The PDK used here is ASAP7 with modified .lib files: the timing, capacitance and power values were changed, while the .lef, .gds and wire RC files are unchanged. All results below are for the modified .lib, and differ from what the original PDK gives.

<file path="config.mk">
export PLATFORM = asap7
export DESIGN_NAME = axi2sram_byte_bridge_flat
export DESIGN_NICKNAME = d
export VERILOG_FILES = /design/src/rtl/axi2sram_pkg.sv /design/src/rtl/axi2sram_byte_bridge_if.sv /design/src/rtl/axi2sram_byte_bridge.sv /design/src/flat_wrapper.sv
export SDC_FILE = /design/constraint.sdc
export NUM_CORES = 1
export LEC_CHECK = 0
export BUFFER_PORTS_ARGS = -buffer_cell BUFx2_ASAP7_75t_R
export CAP_MARGIN = 10
export CORE_ASPECT_RATIO = 0.9
export CORE_UTILIZATION = 53
export CORNER = WC
export DETAILED_ROUTE_END_ITERATION = 10
export PLACE_DENSITY = 0.83
export REMOVE_ABC_BUFFERS = 1
export SETUP_SLACK_MARGIN = 20.0
export SLEW_MARGIN = 20
export SYNTH_ARGS = -nofsm -noshare
export SYNTH_HDL_FRONTEND = slang
export SYNTH_SLANG_ARGS = --single-unit
export WC_NLDM_LIB_FILES = /design/modified/asap7sc7p5t_AO_RVT_SS_nldm_211120.lib /design/modified/asap7sc7p5t_INVBUF_RVT_SS_nldm_220122.lib /design/modified/asap7sc7p5t_OA_RVT_SS_nldm_211120.lib /design/modified/asap7sc7p5t_SIMPLE_RVT_SS_nldm_211120.lib /design/modified/asap7sc7p5t_SEQ_RVT_SS_nldm_220123.lib
</file>
<file path="constraint.sdc">
# times in ps, capacitances in fF
create_clock -name clock -period 1942 [get_ports clock]
set_input_delay 291.3 -clock clock [delete_from_list [all_inputs] [get_ports clock]]
set_output_delay 291.3 -clock clock [all_outputs]
set_load 0.5 [all_outputs]
</file>
<file path="src/rtl/axi2sram_pkg.sv">
// Shared types and constants for the AXI4-Lite to byte-wide SRAM bridge.
// Used by axi2sram_byte_bridge; the optional AXI2SRAM_RANGE_CHECK_EN build
// reuses RESP_SLVERR from here.
package axi2sram_pkg;

  localparam int LANES           = 4;
  localparam int SRAM_AW_DEFAULT = 13;

  localparam logic [1:0] RESP_OKAY   = 2'b00;
  localparam logic [1:0] RESP_SLVERR = 2'b10;

  typedef enum logic [2:0] {
    IDLE    = 3'd0,
    WR_BYTE = 3'd1,
    WR_RESP = 3'd2,
    RD_BYTE = 3'd3,
    RD_RESP = 3'd4
  } state_e;

  // Lowest set lane in a strobe mask (0 when the mask is empty).
  function automatic logic [1:0] first_lane(input logic [LANES-1:0] m);
    logic [1:0] r;
    r = 2'd0;
    for (int i = LANES - 1; i >= 0; i--) begin
      if (m[i]) r = i[1:0];
    end
    return r;
  endfunction

  // One-hot mask for a lane index.
  function automatic logic [LANES-1:0] lane_bit(input logic [1:0] lane);
    return 4'b0001 << lane;
  endfunction

endpackage

</file>
<file path="src/rtl/axi2sram_byte_bridge_if.sv">
// AXI4-Lite channel bundle between an AXI master and axi2sram_byte_bridge.
// Handshake rule for every channel: a transfer happens on a rising clock edge
// where both valid and ready are high; valid, once raised, is held with its
// payload stable until that edge; ready may depend combinationally on valid.
interface axi2sram_byte_bridge_if #(
  parameter int AXI_AW = 32
);

  logic              awvalid;
  logic              awready;
  logic [AXI_AW-1:0] awaddr;
  logic              wvalid;
  logic              wready;
  logic [31:0]       wdata;
  logic [3:0]        wstrb;
  logic              bvalid;
  logic              bready;
  logic [1:0]        bresp;
  logic              arvalid;
  logic              arready;
  logic [AXI_AW-1:0] araddr;
  logic              rvalid;
  logic              rready;
  logic [31:0]       rdata;
  logic [1:0]        rresp;

  modport slave (
    input  awvalid, awaddr, wvalid, wdata, wstrb, bready, arvalid, araddr, rready,
    output awready, wready, bvalid, bresp, arready, rvalid, rdata, rresp
  );

  modport master (
    output awvalid, awaddr, wvalid, wdata, wstrb, bready, arvalid, araddr, rready,
    input  awready, wready, bvalid, bresp, arready, rvalid, rdata, rresp
  );

endinterface

</file>
<file path="src/rtl/axi2sram_byte_bridge.sv">
// AXI4-Lite slave that turns 32-bit word accesses into one byte access per
// clock on a single-port 8-bit SRAM. Writes touch only strobed lanes (lowest
// first); reads always fetch lanes 0..3. One transaction outstanding.
// Build option: AXI2SRAM_RANGE_CHECK_EN answers addresses above the SRAM with
// SLVERR and no SRAM cycle; without it upper address bits alias.
module axi2sram_byte_bridge
  import axi2sram_pkg::*;
#(
  parameter int AXI_AW  = 32,
  parameter int SRAM_AW = SRAM_AW_DEFAULT
) (
  input  logic                  clock,
  input  logic                  reset,
  axi2sram_byte_bridge_if.slave axi,
  output logic                  sram_csb0,
  output logic                  sram_web0,
  output logic [SRAM_AW-1:0]    sram_addr0,
  output logic [7:0]            sram_din0,
  input  logic [7:0]            sram_dout0,
  output state_e                dbg_state
);

  state_e             state_q, state_d;
  logic [1:0]         lane_q, lane_d;
  logic [LANES-1:0]   strb_q, strb_d;
  logic [31:0]        wdata_q, wdata_d;
  logic [31:0]        rdata_q, rdata_d;
  logic [1:0]         bresp_q, bresp_d;
  logic [1:0]         rresp_q, rresp_d;
  logic               last_wr_q, last_wr_d;
  logic               csb_q, csb_d;
  logic               web_q, web_d;
  logic [SRAM_AW-1:0] addr0_q, addr0_d;
  logic [7:0]         din0_q, din0_d;

  logic               wr_elig, rd_elig;
  logic               grant_wr, grant_rd;
  logic               wr_oor, rd_oor;
  logic [1:0]         first_wr, next_wr;
  logic               unused_addr_bits;

  // Request eligibility, out-of-range detection and round-robin grant in IDLE.
  always_comb begin
    wr_elig = axi.awvalid && axi.wvalid && !reset;
    rd_elig = axi.arvalid && !reset;
`ifdef AXI2SRAM_RANGE_CHECK_EN
    wr_oor  = |axi.awaddr[AXI_AW-1:SRAM_AW];
    rd_oor  = |axi.araddr[AXI_AW-1:SRAM_AW];
`else
    wr_oor  = 1'b0;
    rd_oor  = 1'b0;
`endif
    // last_wr set means the write won last time, so the read goes first.
    grant_rd = (state_q == IDLE) && rd_elig && (!wr_elig || last_wr_q);
    grant_wr = (state_q == IDLE) && wr_elig && !grant_rd;
  end

  // Byte-offset and (without range checking) upper address bits carry no meaning.
  assign unused_addr_bits = ^{axi.awaddr[1:0], axi.araddr[1:0],
                              axi.awaddr[AXI_AW-1:SRAM_AW], axi.araddr[AXI_AW-1:SRAM_AW]};

  // State register.
  always_ff @(posedge clock or posedge reset) begin
    if (reset) state_q <= IDLE;
    else       state_q <= state_d;
  end

  // Next-state logic.
  always_comb begin
    state_d = state_q;
    case (state_q)
      IDLE: begin
        if (grant_wr)      state_d = (wr_oor || axi.wstrb == '0) ? WR_RESP : WR_BYTE;
        else if (grant_rd) state_d = rd_oor ? RD_RESP : RD_BYTE;
      end
      WR_BYTE: if (strb_q == '0) state_d = WR_RESP;
      WR_RESP: if (axi.bready) state_d = IDLE;
      RD_BYTE: if (lane_q == 2'd3) state_d = RD_RESP;
      RD_RESP: if (axi.rready) state_d = IDLE;
      default: state_d = IDLE;
    endcase
  end

  // Datapath next values: lane sequencing, SRAM port registers, response data.
  always_comb begin
    lane_d    = lane_q;
    strb_d    = strb_q;
    wdata_d   = wdata_q;
    rdata_d   = rdata_q;
    bresp_d   = bresp_q;
    rresp_d   = rresp_q;
    last_wr_d = last_wr_q;
    csb_d     = csb_q;
    web_d     = web_q;
    addr0_d   = addr0_q;
    din0_d    = din0_q;
    first_wr  = first_lane(axi.wstrb);
    next_wr   = first_lane(strb_q);
    case (state_q)
      IDLE: begin
        if (grant_wr) begin
          last_wr_d = 1'b1;
          wdata_d   = axi.wdata;
          bresp_d   = wr_oor ? RESP_SLVERR : RESP_OKAY;
          if (!wr_oor && axi.wstrb != '0) begin
            // strb_q tracks the lanes still to be written after the current one.
            lane_d  = first_wr;
            strb_d  = axi.wstrb & ~lane_bit(first_wr);
            csb_d   = 1'b0;
            web_d   = 1'b0;
            addr0_d = {axi.awaddr[SRAM_AW-1:2], first_wr};
            din0_d  = axi.wdata[{first_wr, 3'b000} +: 8];
          end
        end else if (grant_rd) begin
          last_wr_d = 1'b0;
          rdata_d   = '0;
          rresp_d   = rd_oor ? RESP_SLVERR : RESP_OKAY;
          if (!rd_oor) begin
            lane_d  = 2'd0;
            csb_d   = 1'b0;
            web_d   = 1'b1;
            addr0_d = {axi.araddr[SRAM_AW-1:2], 2'b00};
          end
        end
      end
      WR_BYTE: begin
        if (strb_q == '0) begin
          csb_d = 1'b1;
          web_d = 1'b1;
        end else begin
          lane_d  = next_wr;
          strb_d  = strb_q & ~lane_bit(next_wr);
          addr0_d = {addr0_q[SRAM_AW-1:2], next_wr};
          din0_d  = wdata_q[{next_wr, 3'b000} +: 8];
        end
      end
      RD_BYTE: begin
        // The macro returned this lane's byte during the cycle now closing.
        rdata_d[{lane_q, 3'b000} +: 8] = sram_dout0;
        if (lane_q == 2'd3) begin
          csb_d = 1'b1;
          web_d = 1'b1;
        end else begin
          lane_d  = lane_q + 2'd1;
          addr0_d = {addr0_q[SRAM_AW-1:2], lane_q + 2'd1};
        end
      end
      default: ;
    endcase
  end

  // Datapath registers; async reset drops the SRAM chip select at once.
  always_ff @(posedge clock or posedge reset) begin
    if (reset) begin
      lane_q    <= 2'd0;
      strb_q    <= '0;
      wdata_q   <= '0;
      rdata_q   <= '0;
      bresp_q   <= RESP_OKAY;
      rresp_q   <= RESP_OKAY;
      last_wr_q <= 1'b1;
      csb_q     <= 1'b1;
      web_q     <= 1'b1;
      addr0_q   <= '0;
      din0_q    <= '0;
    end else begin
      lane_q    <= lane_d;
      strb_q    <= strb_d;
      wdata_q   <= wdata_d;
      rdata_q   <= rdata_d;
      bresp_q   <= bresp_d;
      rresp_q   <= rresp_d;
      last_wr_q <= last_wr_d;
      csb_q     <= csb_d;
      web_q     <= web_d;
      addr0_q   <= addr0_d;
      din0_q    <= din0_d;
    end
  end

  // Port outputs: readies pulse on the grant, valids follow the response states.
  always_comb begin
    axi.awready = grant_wr;
    axi.wready  = grant_wr;
    axi.arready = grant_rd;
    axi.bvalid  = (state_q == WR_RESP);
    axi.bresp   = bresp_q;
    axi.rvalid  = (state_q == RD_RESP);
    axi.rdata   = rdata_q;
    axi.rresp   = rresp_q;
    sram_csb0   = csb_q;
    sram_web0   = web_q;
    sram_addr0  = addr0_q;
    sram_din0   = din0_q;
    dbg_state   = state_q;
  end

endmodule

</file>
<file path="src/flat_wrapper.sv">
// flat-port wrapper written by rule: the top's interface ports become plain ports
module axi2sram_byte_bridge_flat import axi2sram_pkg::*;
#(
  parameter int AXI_AW  = 32,
  parameter int SRAM_AW = SRAM_AW_DEFAULT
)
  (clock, reset, sram_csb0, sram_web0, sram_addr0, sram_din0, sram_dout0, dbg_state, axi_awvalid, axi_awaddr, axi_wvalid, axi_wdata, axi_wstrb, axi_bready, axi_arvalid, axi_araddr, axi_rready, axi_awready, axi_wready, axi_bvalid, axi_bresp, axi_arready, axi_rvalid, axi_rdata, axi_rresp);
  axi2sram_byte_bridge_if #(.AXI_AW(AXI_AW)) axi_i ();
  input  logic clock;
  input  logic reset;
  output logic sram_csb0;
  output logic sram_web0;
  output logic [SRAM_AW-1:0] sram_addr0;
  output logic [7:0] sram_din0;
  input  logic [7:0] sram_dout0;
  output state_e dbg_state;
  input wire logic [$bits(axi_i.awvalid)-1:0] axi_awvalid;
  input wire logic [$bits(axi_i.awaddr)-1:0] axi_awaddr;
  input wire logic [$bits(axi_i.wvalid)-1:0] axi_wvalid;
  input wire logic [$bits(axi_i.wdata)-1:0] axi_wdata;
  input wire logic [$bits(axi_i.wstrb)-1:0] axi_wstrb;
  input wire logic [$bits(axi_i.bready)-1:0] axi_bready;
  input wire logic [$bits(axi_i.arvalid)-1:0] axi_arvalid;
  input wire logic [$bits(axi_i.araddr)-1:0] axi_araddr;
  input wire logic [$bits(axi_i.rready)-1:0] axi_rready;
  output wire logic [$bits(axi_i.awready)-1:0] axi_awready;
  output wire logic [$bits(axi_i.wready)-1:0] axi_wready;
  output wire logic [$bits(axi_i.bvalid)-1:0] axi_bvalid;
  output wire logic [$bits(axi_i.bresp)-1:0] axi_bresp;
  output wire logic [$bits(axi_i.arready)-1:0] axi_arready;
  output wire logic [$bits(axi_i.rvalid)-1:0] axi_rvalid;
  output wire logic [$bits(axi_i.rdata)-1:0] axi_rdata;
  output wire logic [$bits(axi_i.rresp)-1:0] axi_rresp;
  assign axi_i.awvalid = axi_awvalid;
  assign axi_i.awaddr = axi_awaddr;
  assign axi_i.wvalid = axi_wvalid;
  assign axi_i.wdata = axi_wdata;
  assign axi_i.wstrb = axi_wstrb;
  assign axi_i.bready = axi_bready;
  assign axi_i.arvalid = axi_arvalid;
  assign axi_i.araddr = axi_araddr;
  assign axi_i.rready = axi_rready;
  assign axi_awready = axi_i.awready;
  assign axi_wready = axi_i.wready;
  assign axi_bvalid = axi_i.bvalid;
  assign axi_bresp = axi_i.bresp;
  assign axi_arready = axi_i.arready;
  assign axi_rvalid = axi_i.rvalid;
  assign axi_rdata = axi_i.rdata;
  assign axi_rresp = axi_i.rresp;
  axi2sram_byte_bridge #(.AXI_AW(AXI_AW), .SRAM_AW(SRAM_AW)) u_core (.clock(clock), .reset(reset), .axi(axi_i), .sram_csb0(sram_csb0), .sram_web0(sram_web0), .sram_addr0(sram_addr0), .sram_din0(sram_din0), .sram_dout0(sram_dout0), .dbg_state(dbg_state));
endmodule
</file>
<file path="asap7_excerpts/config.mk">
# Some lines of asap7/config.mk
# A value set with ?= is a default, which the design's own settings replace.
export DONT_USE_CELLS          = *x1p*_ASAP7* *xp*_ASAP7*
export DONT_USE_CELLS          += SDF* ICG*
export MIN_ROUTING_LAYER       ?= M2
export MIN_CLK_ROUTING_LAYER   ?= M4
export MAX_ROUTING_LAYER       ?= M7
</file>
<file path="asap7_excerpts/tech.lef">
# Some lines of asap7/lef/asap7_tech_1x_201209.lef
LAYER M1
  TYPE ROUTING ;
  DIRECTION VERTICAL ;
  PITCH 0.036 ;
  WIDTH 0.018 ;
END M1
LAYER M2
  TYPE ROUTING ;
  DIRECTION HORIZONTAL ;
  WIDTH 0.018 ;
  PITCH 0.045 0.036 ;
END M2
LAYER M3
  TYPE ROUTING ;
  DIRECTION VERTICAL ;
  PITCH 0.036 ;
  WIDTH 0.018 ;
END M3
LAYER M4
  TYPE ROUTING ;
  DIRECTION HORIZONTAL ;
  PITCH 0.048 ;
  WIDTH 0.024 ;
END M4
LAYER M5
  TYPE ROUTING ;
  DIRECTION VERTICAL ;
  PITCH 0.048 ;
  WIDTH 0.024 ;
END M5
LAYER M6
  TYPE ROUTING ;
  DIRECTION HORIZONTAL ;
  PITCH 0.064 ;
  WIDTH 0.032 ;
END M6
LAYER M7
  TYPE ROUTING ;
  DIRECTION VERTICAL ;
  PITCH 0.064 ;
  WIDTH 0.032 ;
  TYPE ROUTING ;
  DIRECTION VERTICAL ;
END M7
# Some lines of asap7/lef/asap7sc7p5t_28_R_1x_220121a.lef
SITE asap7sc7p5t
  CLASS CORE ;
  SIZE 0.054 BY 0.270 ;
END asap7sc7p5t
</file>
<file path="asap7_excerpts/setRC.tcl">
# Some lines of asap7/setRC.tcl
# Resistance in kohm and capacitance in fF, per um of wire. Final timing uses extracted values instead.
set_layer_rc -layer M2 -resistance 4.62311E-02 -capacitance 1.84542E-01
set_layer_rc -layer M3 -resistance 3.63251E-02 -capacitance 1.53955E-01
set_layer_rc -layer M4 -resistance 2.03083E-02 -capacitance 1.89434E-01
set_layer_rc -layer M5 -resistance 1.93005E-02 -capacitance 1.71593E-01
set_layer_rc -layer M6 -resistance 1.18619E-02 -capacitance 1.76146E-01
set_layer_rc -layer M7 -resistance 1.25311E-02 -capacitance 1.47030E-01
set_wire_rc -signal -resistance 3.23151E-02 -capacitance 1.73323E-01
set_wire_rc -clock -resistance 5.13971E-02 -capacitance 1.44549E-01
</file>
<file path="asap7_excerpts/modified/cells.lib">
/* modified .lib (not the original values) */
/* An excerpt, not the whole library; the values are the modified ones that the flow read. Cells:
   for some kinds of gate, the type with the most instances after synthesis. It also covers part of
   the worst setup path after layout. Some of that path's arcs have their delay table, with only the
   index points near the path's slews and loads. The other tables are samples, cut to their first
   index points. Units and nominal conditions, the same in each file, are given once. Everything
   else is left out. */
/* /design/modified/asap7sc7p5t_AO_RVT_SS_nldm_211120.lib (modified) */
library (asap7sc7p5t_AO_RVT_SS_nldm_211120) {
  delay_model : table_lookup;
  capacitive_load_unit (1,ff);
  leakage_power_unit : "1pW";
  time_unit : "1ps";
  voltage_unit : "1V";
  nom_voltage : 0.63;
  lu_table_template (delay_template_7x7_x1) {
    variable_1 : input_net_transition;
    variable_2 : total_output_net_capacitance;
  }
  power_lut_template (power_template_7x7_x1) {
    variable_1 : input_transition_time;
    variable_2 : total_output_net_capacitance;
  }
  cell (AO21x1_ASAP7_75t_R) {
    area : 0.08748;
    leakage_power () {
      value : 1834.91;
    }
    pin (Y) {
      direction : output;
      function : "(A1 * A2) + (B)";
      timing () {
        related_pin : "A1";
        timing_sense : positive_unate;
        timing_type : combinational;
        cell_rise (delay_template_7x7_x1) {
          index_1 ("5, 10, 20");
          index_2 ("0.72, 1.44");
          values ( \
            "27.2287, 33.0228", \
            "28.6221, 34.4197", \
            "31.3171, 37.0768" \
          );
        }
      }
      internal_power () {
        related_pin : "B";
        when : "(!A1 * !A2)";
        rise_power (power_template_7x7_x1) {
          index_1 ("5, 10, 20");
          index_2 ("0.72, 1.44, 2.88");
          values ( \
            "0.0966039, 0.0997729, 0.102195", \
            "0.0938056, 0.0970972, 0.099748", \
            "0.0886606, 0.0915731, 0.094871" \
          );
        }
      }
    }
    pin (A1) {
      direction : input;
      capacitance : 0.519651;
      rise_capacitance : 0.519651;
      fall_capacitance : 0.512131;
    }
    pin (A2) {
      direction : input;
      capacitance : 0.533535;
      rise_capacitance : 0.533294;
      fall_capacitance : 0.533535;
    }
    pin (B) {
      direction : input;
      capacitance : 0.534432;
      rise_capacitance : 0.530594;
      fall_capacitance : 0.534432;
    }
  }
}
/* /design/modified/asap7sc7p5t_INVBUF_RVT_SS_nldm_220122.lib (modified) */
library (asap7sc7p5t_INVBUF_RVT_SS_nldm_211120) {
  lu_table_template (delay_template_7x7_x1) {
    variable_1 : input_net_transition;
    variable_2 : total_output_net_capacitance;
  }
  cell (BUFx2_ASAP7_75t_R) {
    area : 0.0729;
    leakage_power () {
      value : 1395.57;
    }
    pin (Y) {
      direction : output;
      function : "A";
      timing () {
        related_pin : "A";
        timing_sense : positive_unate;
        timing_type : combinational;
        cell_rise (delay_template_7x7_x1) {
          index_1 ("20, 40, 80");
          index_2 ("1.44, 2.88");
          values ( \
            "25.4124, 29.8948", \
            "31.1967, 35.6965", \
            "39.8595, 44.486" \
          );
        }
        cell_fall (delay_template_7x7_x1) {
          index_1 ("5, 10");
          index_2 ("2.88, 5.76");
          values ( \
            "27.4867, 34.2014", \
            "28.8782, 35.6024" \
          );
        }
      }
    }
    pin (A) {
      direction : input;
      capacitance : 0.612865;
      rise_capacitance : 0.612865;
      fall_capacitance : 0.612714;
    }
  }
  cell (INVx1_ASAP7_75t_R) {
    area : 0.04374;
    leakage_power () {
      value : 403.08;
    }
    pin (Y) {
      direction : output;
      function : "!A";
    }
    pin (A) {
      direction : input;
      capacitance : 0.775546;
      rise_capacitance : 0.775546;
      fall_capacitance : 0.77467;
    }
  }
  cell (INVx3_ASAP7_75t_R) {
    area : 0.0729;
    pin (Y) {
      direction : output;
      function : "!A";
      timing () {
        related_pin : "A";
        timing_sense : negative_unate;
        timing_type : combinational;
        cell_rise (delay_template_7x7_x1) {
          index_1 ("20, 40");
          index_2 ("11.52, 23.04, 46.08");
          values ( \
            "44.2118, 75.2236, 137.137", \
            "53.7918, 84.7035, 146.716" \
          );
        }
      }
    }
    pin (A) {
      direction : input;
      capacitance : 2.20051;
      rise_capacitance : 2.20051;
      fall_capacitance : 2.19733;
    }
  }
  cell (INVx4_ASAP7_75t_R) {
    area : 0.08748;
    pin (Y) {
      direction : output;
      function : "!A";
      timing () {
        related_pin : "A";
        timing_sense : negative_unate;
        timing_type : combinational;
        cell_rise (delay_template_7x7_x1) {
          index_1 ("20, 40, 80, 160");
          index_2 ("2.88, 5.76");
          values ( \
            "18.287, 24.5483", \
            "24.2101, 32.8337", \
            "31.9414, 44.0439", \
            "41.765, 58.2516" \
          );
        }
      }
    }
    pin (A) {
      direction : input;
      capacitance : 2.90906;
      rise_capacitance : 2.90906;
      fall_capacitance : 2.9065;
    }
  }
}
/* /design/modified/asap7sc7p5t_OA_RVT_SS_nldm_211120.lib (modified) */
library (asap7sc7p5t_OA_RVT_SS_nldm_211120) {
  lu_table_template (delay_template_7x7_x1) {
    variable_1 : input_net_transition;
    variable_2 : total_output_net_capacitance;
  }
  power_lut_template (power_template_7x7_x1) {
    variable_1 : input_transition_time;
    variable_2 : total_output_net_capacitance;
  }
  cell (OA21x2_ASAP7_75t_R) {
    area : 0.10206;
    leakage_power () {
      value : 3094.64;
    }
    pin (Y) {
      direction : output;
      function : "(A1 * B) + (A2 * B)";
      timing () {
        related_pin : "A1";
        timing_sense : positive_unate;
        timing_type : combinational;
        cell_rise (delay_template_7x7_x1) {
          index_1 ("5, 10");
          index_2 ("1.44, 2.88");
          values ( \
            "25.3657, 30.2396", \
            "26.6519, 31.5324" \
          );
        }
      }
      internal_power () {
        related_pin : "B";
        when : "(!A1 * A2)";
        rise_power (power_template_7x7_x1) {
          index_1 ("5, 10, 20");
          index_2 ("1.44, 2.88");
          values ( \
            "0.187209, 0.195433", \
            "0.18459, 0.192524", \
            "0.180166, 0.187351" \
          );
        }
      }
    }
    pin (A1) {
      direction : input;
      capacitance : 0.533525;
      rise_capacitance : 0.528664;
      fall_capacitance : 0.533525;
    }
    pin (A2) {
      direction : input;
      capacitance : 0.564641;
      rise_capacitance : 0.564641;
      fall_capacitance : 0.563831;
    }
    pin (B) {
      direction : input;
      capacitance : 0.552872;
      rise_capacitance : 0.552872;
      fall_capacitance : 0.546569;
    }
  }
}
/* /design/modified/asap7sc7p5t_SIMPLE_RVT_SS_nldm_211120.lib (modified) */
library (asap7sc7p5t_SIMPLE_RVT_SS_nldm_211120) {
  lu_table_template (delay_template_7x7_x1) {
    variable_1 : input_net_transition;
    variable_2 : total_output_net_capacitance;
  }
  cell (AND3x1_ASAP7_75t_R) {
    area : 0.08748;
    leakage_power () {
      value : 1130.85;
    }
    pin (Y) {
      direction : output;
      function : "(A * B * C)";
    }
    pin (A) {
      direction : input;
      capacitance : 0.532208;
      rise_capacitance : 0.530635;
      fall_capacitance : 0.532208;
    }
    pin (B) {
      direction : input;
      capacitance : 0.495799;
      rise_capacitance : 0.495799;
      fall_capacitance : 0.486924;
    }
    pin (C) {
      direction : input;
      capacitance : 0.495033;
      rise_capacitance : 0.495033;
      fall_capacitance : 0.484443;
    }
  }
  cell (AND4x1_ASAP7_75t_R) {
    area : 0.10206;
    pin (Y) {
      direction : output;
      function : "(A * B * C * D)";
      timing () {
        related_pin : "C";
        timing_sense : positive_unate;
        timing_type : combinational;
        cell_rise (delay_template_7x7_x1) {
          index_1 ("80, 160");
          index_2 ("11.52, 23.04");
          values ( \
            "115.768, 180.697", \
            "126.162, 191.223" \
          );
        }
      }
    }
    pin (A) {
      direction : input;
      capacitance : 0.536469;
      rise_capacitance : 0.535831;
      fall_capacitance : 0.536469;
    }
    pin (B) {
      direction : input;
      capacitance : 0.495613;
      rise_capacitance : 0.495613;
      fall_capacitance : 0.487068;
    }
    pin (C) {
      direction : input;
      capacitance : 0.49209;
      rise_capacitance : 0.49209;
      fall_capacitance : 0.482059;
    }
    pin (D) {
      direction : input;
      capacitance : 0.510687;
      rise_capacitance : 0.510687;
      fall_capacitance : 0.499358;
    }
  }
  cell (NAND2x1_ASAP7_75t_R) {
    area : 0.08748;
    leakage_power () {
      value : 999.502;
    }
    pin (Y) {
      direction : output;
      function : "(!A) + (!B)";
    }
    pin (A) {
      direction : input;
      capacitance : 1.12838;
      rise_capacitance : 1.12838;
      fall_capacitance : 1.08875;
    }
    pin (B) {
      direction : input;
      capacitance : 1.12782;
      rise_capacitance : 1.12771;
      fall_capacitance : 1.12782;
    }
  }
  cell (NAND2x2_ASAP7_75t_R) {
    area : 0.1458;
    pin (Y) {
      direction : output;
      function : "(!A) + (!B)";
      timing () {
        related_pin : "B";
        timing_sense : negative_unate;
        timing_type : combinational;
        cell_fall (delay_template_7x7_x1) {
          index_1 ("160, 320");
          index_2 ("1.44, 2.88, 5.76");
          values ( \
            "35.2342, 47.0861, 65.6659", \
            "43.1391, 59.2046, 84.988" \
          );
        }
      }
    }
    pin (A) {
      direction : input;
      capacitance : 2.18529;
      rise_capacitance : 2.18529;
      fall_capacitance : 2.111;
    }
    pin (B) {
      direction : input;
      capacitance : 2.33136;
      rise_capacitance : 2.33136;
      fall_capacitance : 2.32854;
    }
  }
  cell (NOR2x1_ASAP7_75t_R) {
    area : 0.08748;
    leakage_power () {
      value : 960.296;
    }
    pin (Y) {
      direction : output;
      function : "(!A * !B)";
      timing () {
        related_pin : "A";
        timing_sense : negative_unate;
        timing_type : combinational;
        cell_rise (delay_template_7x7_x1) {
          index_1 ("5, 10, 20");
          index_2 ("0.72, 1.44");
          values ( \
            "9.06405, 12.0866", \
            "10.1249, 13.1699", \
            "11.9614, 15.0292" \
          );
        }
      }
    }
    pin (A) {
      direction : input;
      capacitance : 0.968411;
      rise_capacitance : 0.940485;
      fall_capacitance : 0.968411;
    }
    pin (B) {
      direction : input;
      capacitance : 0.984324;
      rise_capacitance : 0.984324;
      fall_capacitance : 0.982549;
    }
  }
  cell (OR2x2_ASAP7_75t_R) {
    area : 0.08748;
    leakage_power () {
      value : 1162.41;
    }
    pin (Y) {
      direction : output;
      function : "(A) + (B)";
      timing () {
        related_pin : "A";
        timing_sense : positive_unate;
        timing_type : combinational;
        cell_rise (delay_template_7x7_x1) {
          index_1 ("5, 10");
          index_2 ("1.44, 2.88");
          values ( \
            "19.8785, 23.922", \
            "21.3135, 25.3531" \
          );
        }
      }
    }
    pin (A) {
      direction : input;
      capacitance : 0.619675;
      rise_capacitance : 0.608682;
      fall_capacitance : 0.619675;
    }
    pin (B) {
      direction : input;
      capacitance : 0.637736;
      rise_capacitance : 0.637736;
      fall_capacitance : 0.636418;
    }
  }
  cell (TIEHIx1_ASAP7_75t_R) {
    area : 0.04374;
    leakage_power () {
      value : 1.20752;
    }
    pin (H) {
      direction : output;
      function : "1";
    }
  }
}
/* /design/modified/asap7sc7p5t_SEQ_RVT_SS_nldm_220123.lib (modified) */
library (asap7sc7p5t_SEQ_RVT_SS_nldm_220123) {
  lu_table_template (delay_template_7x7) {
    variable_1 : input_net_transition;
    variable_2 : total_output_net_capacitance;
  }
  power_lut_template (passive_power_template_7x1) {
    variable_1 : input_transition_time;
  }
  cell (DFFASRHQNx1_ASAP7_75t_R) {
    area : 0.37908;
    leakage_power () {
      value : 2963.25;
    }
    pin (QN) {
      direction : output;
      function : "IQN";
      timing () {
        related_pin : "CLK";
        timing_sense : non_unate;
        timing_type : rising_edge;
        cell_rise (delay_template_7x7) {
          index_1 ("5, 10");
          index_2 ("0.72, 1.44");
          values ( \
            "67.1159, 74.3523", \
            "68.7553, 76.0048" \
          );
        }
      }
    }
    pin (CLK) {
      direction : input;
      capacitance : 0.598895;
      rise_capacitance : 0.598895;
      fall_capacitance : 0.598086;
      internal_power () {
        when : "(!D * !RESETN * !SETN * !QN)";
        rise_power (passive_power_template_7x1) {
          index_1 ("5, 10");
          values ( \
            "0.233495, 0.231766" \
          );
        }
      }
    }
    pin (D) {
      direction : input;
      capacitance : 0.728379;
      rise_capacitance : 0.728379;
      fall_capacitance : 0.719936;
    }
    pin (RESETN) {
      direction : input;
      capacitance : 0.971554;
      rise_capacitance : 0.971554;
      fall_capacitance : 0.967471;
    }
    pin (SETN) {
      direction : input;
      capacitance : 1.41645;
      rise_capacitance : 1.41645;
      fall_capacitance : 1.41574;
    }
    ff (IQN,IQNN) {
      clear : "!SETN";
      clocked_on : "CLK";
      next_state : "!D";
      preset : "!RESETN";
    }
  }
}
</file>
# results with the modified .lib
# Use of the excerpt's cells after synthesis
[synth_cells_by_type]
columns = ["cell_type", "count", "area_um2"]
rows = [
  ["DFFASRHQNx1", 94, 35.634],
  ["INVx1", 74, 3.237],
  ["AO21x1", 63, 5.511],
  ["OA21x2", 54, 5.511],
  ["BUFx2", 40, 2.916],
  ["AND3x1", 39, 3.412],
  ["NAND2x1", 35, 3.062],
  ["NOR2x1", 26, 2.274],
  ["OR2x2", 11, 0.962],
  ["NAND2x2", 3, 0.437],
  ["AND4x1", 3, 0.306],
  ["INVx4", 2, 0.175],
  ["TIEHIx1", 1, 0.044],
  ["other types (20)", 87, 10.789],
  ["all cells", 532, 74.271],
]

# Cell delays on the worst setup path of the routed design
# Loads are pin plus wire capacitance. Wire resistance can move a delay away from a plain table lookup.
[layout_launch]
path_type = "in2out"
port_arrival_ps = 291.3
[layout_path_arcs]
columns = ["cell_type", "arc", "edge_in_out", "input_wire_delay_ps", "in_slew_ps", "fanout", "output_load_fF", "cell_delay_ps"]
rows = [
  ["BUFx2", "A to Y", "fall to fall", 0.1, 0.2, 4, 4.32, 29.4],
  ["INVx3", "A to Y", "fall to rise", 0.2, 25.4, 15, 14.89, 55.0],
  ["AND4x1", "C to Y", "rise to rise", 0.5, 98.3, 19, 15.50, 139.3],
  ["NAND2x2", "B to Y", "rise to fall", 1.0, 210.9, 2, 3.84, 57.8],
  ["INVx4", "A to Y", "fall to rise", 0.3, 76.4, 7, 4.93, 39.4],
  ["BUFx2", "A to Y", "rise to rise", 0.5, 49.8, 1, 0.71, 31.0],
]
[layout_capture]
arrival_ps = 646.0
required_time_ps = 1650.7
setup_slack_ps = 1004.7

# results with the modified .lib
==> qor.yml <==
start_util: 0.540
p_int_mw: 0.161
synthSimpleGateAreaFrac: 0.161
maximum_number_of_pins_on_one_net_before_global_route_repair: 71
rsz_0062_raised_after_global_routing: "false"
timing.clock.skew_ps: 7.64
detailedRoute.firstIterationViolations: 141
ys.warnings.count: 1
cts_post_setup_buffers_inserted: 0
wirelength_mm: 1.69
final_period_minus_worst_setup_slack_ps: 937
timing.fmax_ghz: 1.07
detailroute.wirelength.m4_um: 226
timing.critical_path.cells: "BUFx2 > INVx3 > AND4x1 > NAND2x2 > INVx4 > BUFx2"
die_x_um: 14.5
ratio_of_routed_vias_to_standard_cells: 7.06
globalRouteTotalUtil: 0.108
top_layer_used: "M5"
die_h_um: 13.2
timing.critical_path.arrival_ps: 646
detailroute.via_count: 5794
h_tree_depth: 3
m2Wirelength_um: 567
cts_root_buffer: "BUFx4"
std_cell_rows: 41
cts_buffer_depth: 2
power_per_cell_area_nw_per_um2: 2770
final_hold_viol_count: 0
netlist_top_cells_count: "DFFASRHQNx1 (94), INVx1 (74), AO21x1 (63)"
grt_first_pass_wirelength_mm: 2.69
part_of_the_power_in_registers: 0.390
nets: 849
dominant_combinational_cell_family_by_area_after_synthesis: "compound AO/OA/AOI/OAI gates"
netlist_instances: 532
synth-adder-area-share: 0
cts_made_buffers: 9
post_synth_num_cell_types: 33
yosysMostFrequentCell: "DFFASRHQNx1"
syn2layout_area_growth_pct: 21.4
clock_tree_from_tritoncts: "built"
vdd_drop_max_uv: 933
grt_pass1_vias: 5550
run_status: "finished, final reports clean"
clockPowerShare: 0.123
ys.flop_type: "DFFASRHQNx1"
timing.critical_path.mode_cell: "BUFx2"
synth_top_area_share: 0.480
cts.repair.resized: 0
drive_gt1_frac: 0.327
crit_required_ps: 1651
clkLatencyLatePin_ps: 88
setup_violations: 0
m3_length_um: 796
layout_worst_path_cycle_share: 0.483
synth.ff_latch_count: 94
synth_async_sr_flop_share: 1.00
tightest_slew_margin_relative_to_the_limit: 0.268
detail_route.drc_violations: 0
part_of_the_yosys_area_used_for_sequential_elements: 0.480
tightestPinTransition_ps: 234
maximum_fanout_encountered_on_the_critical_timing_path: 19
netlist_area_um2: 74.3
syn-mean-instance-area_um2: 0.140
crit_end_element: "output port"
routedWlPerCell_um: 2.05
detail_route.first_pass.iterations: 4
fp.coreArea_um2: 137
crit_buf_inv: 4
globalRouteOverflowTotal: 0
criticalPathCategory: "primary input to output port"
power.share.switching: 0.351
post_synth_xor_area_fraction: 0
start_kind: "primary input"
numPortBuffers: 135
leakage_nw: 708
power_switching_mw: 0.0879
detail-route-antenna-nets: 0
synth-compound-area-share: 0.266
finalMaxSlewViolations: 0
synth.top_cells.by_area: "DFFASRHQNx1 (48%), AO21x1 (7.4%), OA21x2 (7.4%)"
power_frac_comb: 0.487
diodes: 0
floorplan.io_pins: 182
worst_path_dominant_cell_family: "simple AND/OR/NAND/NOR gates"
clk_pin_slew_worst_paths_ps: 45
fin_total_pwr_mw: 0.250
synth_largest_area_cell: "DFFASRHQNx1"
timing.critical_path.slowest_cell_delay_ps: 139
critical-path-slowest-cell: "AND4x1"
clkSinkCount: 94
routabilityCongestion: 0.604
holdBufCountCts: 0
die_area_um2: 192
fin_tns_setup_ps: 0
dp.final_hpwl_mm: 1.25
cap_violations: 0
worst_hold_path_type: "flop to flop"
[logic make-up (layout without fill, tap and decap cells)]
logic type / after synthesis / in the layout
other cells: 2 / 98
flops: 94 / 94
compound gates: 182 / 182
simple gates: 133 / 133
buf+inv: 121 / 232
[worst paths after layout]
path	slack (ps)	start	endpoint	depth (start not counted)
setup / recovery	1005	reset	axi_awready	6
hold / removal	84	u_core.sram_web0	u_core.sram_web0	1
setup reg to reg	1277	u_core.dbg_state[0]	u_core.sram_addr0[11]	6
hold reg to reg	84	u_core.sram_web0	u_core.sram_web0	1
max in group asynchronous	1516	reset	u_core.sram_web0	4
min in group asynchronous	230	reset	u_core.sram_addr0[6]	2
[per-stage QoR]
stage | setup slack [ps] | util | instance area, um2 | std cells | hold slack (ps)
final | 1005 | 0.656 | 90.1 | 821 | 84.2
after detailed placement | 1004 | 0.643 | 88.4 | 805 | 85.2
after global routing | 987 | 0.656 | 90.1 | 821 | 90.6
after global placement | 1012 | 0.637 | 87.6 | 803 | 85.3
after CTS | 1004 | 0.656 | 90.1 | 821 | 85.4
after floorplan | 33.4 | - | 75.1 | 583 | 81.9
[sequential cells by signal, indices dropped and copies added, names as in the netlist]
name,count
u_core.last_wr_q,1
u_core.strb_q,3
u_core.sram_din0,8
u_core.dbg_state,3
u_core.axi.rdata,32
u_core.wdata_q,32
u_core.sram_csb0,1
u_core.sram_addr0,13
u_core.sram_web0,1
[area by class of cell]
class,instances,area (um2)
Fill cell,740,47.4
Clock inverter,6,0.758
Tie cell,98,4.29
Multi-Input combinational cell,315,31.7
Clock buffer,10,0.991
Timing Repair Buffer,140,10.9
Tap cell,82,2.39
Inverter,76,3.44
Sequential cell,94,35.6
[power groups by stage]
stage / Combinational [mW] / Sequential, mW / Clock, mW
after floorplan: 0.0926 / 0.0970 / 0
after global placement: 0.119 / 0.0986 / 0
after detailed placement: 0.121 / 0.0988 / 0
after CTS: 0.122 / 0.0975 / 0.0311
after global routing: 0.127 / 0.0989 / 0.0326
final: 0.122 / 0.0976 / 0.0308
[metal layers]
metal / track usage / up-vias
M3: 0.208 / 478
M7: 0 / -
M5: 0.0493 / 0
M6: 0 / 0
M1: - / 2120
M2: 0.244 / 3098
M4: 0.0336 / 98
[placed cells by master (no fill, tap or decap), types with 2 or more instances in the layout]
cell type,Yosys,final
AND3x1,39,39
AO21x1,63,63
TIELOx1,1,4
NOR2x1,26,26
OR5x1,3,3
OA21x2,54,54
OA211x2,4,4
AOI21x1,2,2
INVx3,0,3
DFFASRHQNx1,94,94
AO221x1,3,3
NAND2x1,35,35
BUFx2,40,137
TIEHIx1,1,94
AO22x1,24,24
INVx1,74,73
NAND2x2,3,3
OR2x2,11,11
INVx4,2,4
BUFx5,0,2
BUFx4,0,9
OA22x2,2,2
AND2x2,2,2
OAI21x1,4,4
OR3x1,9,9
AO32x1,12,12
AOI22x1,5,5
OA222x2,6,6
AND4x1,3,3
Power figures use the tool's default switching activity.
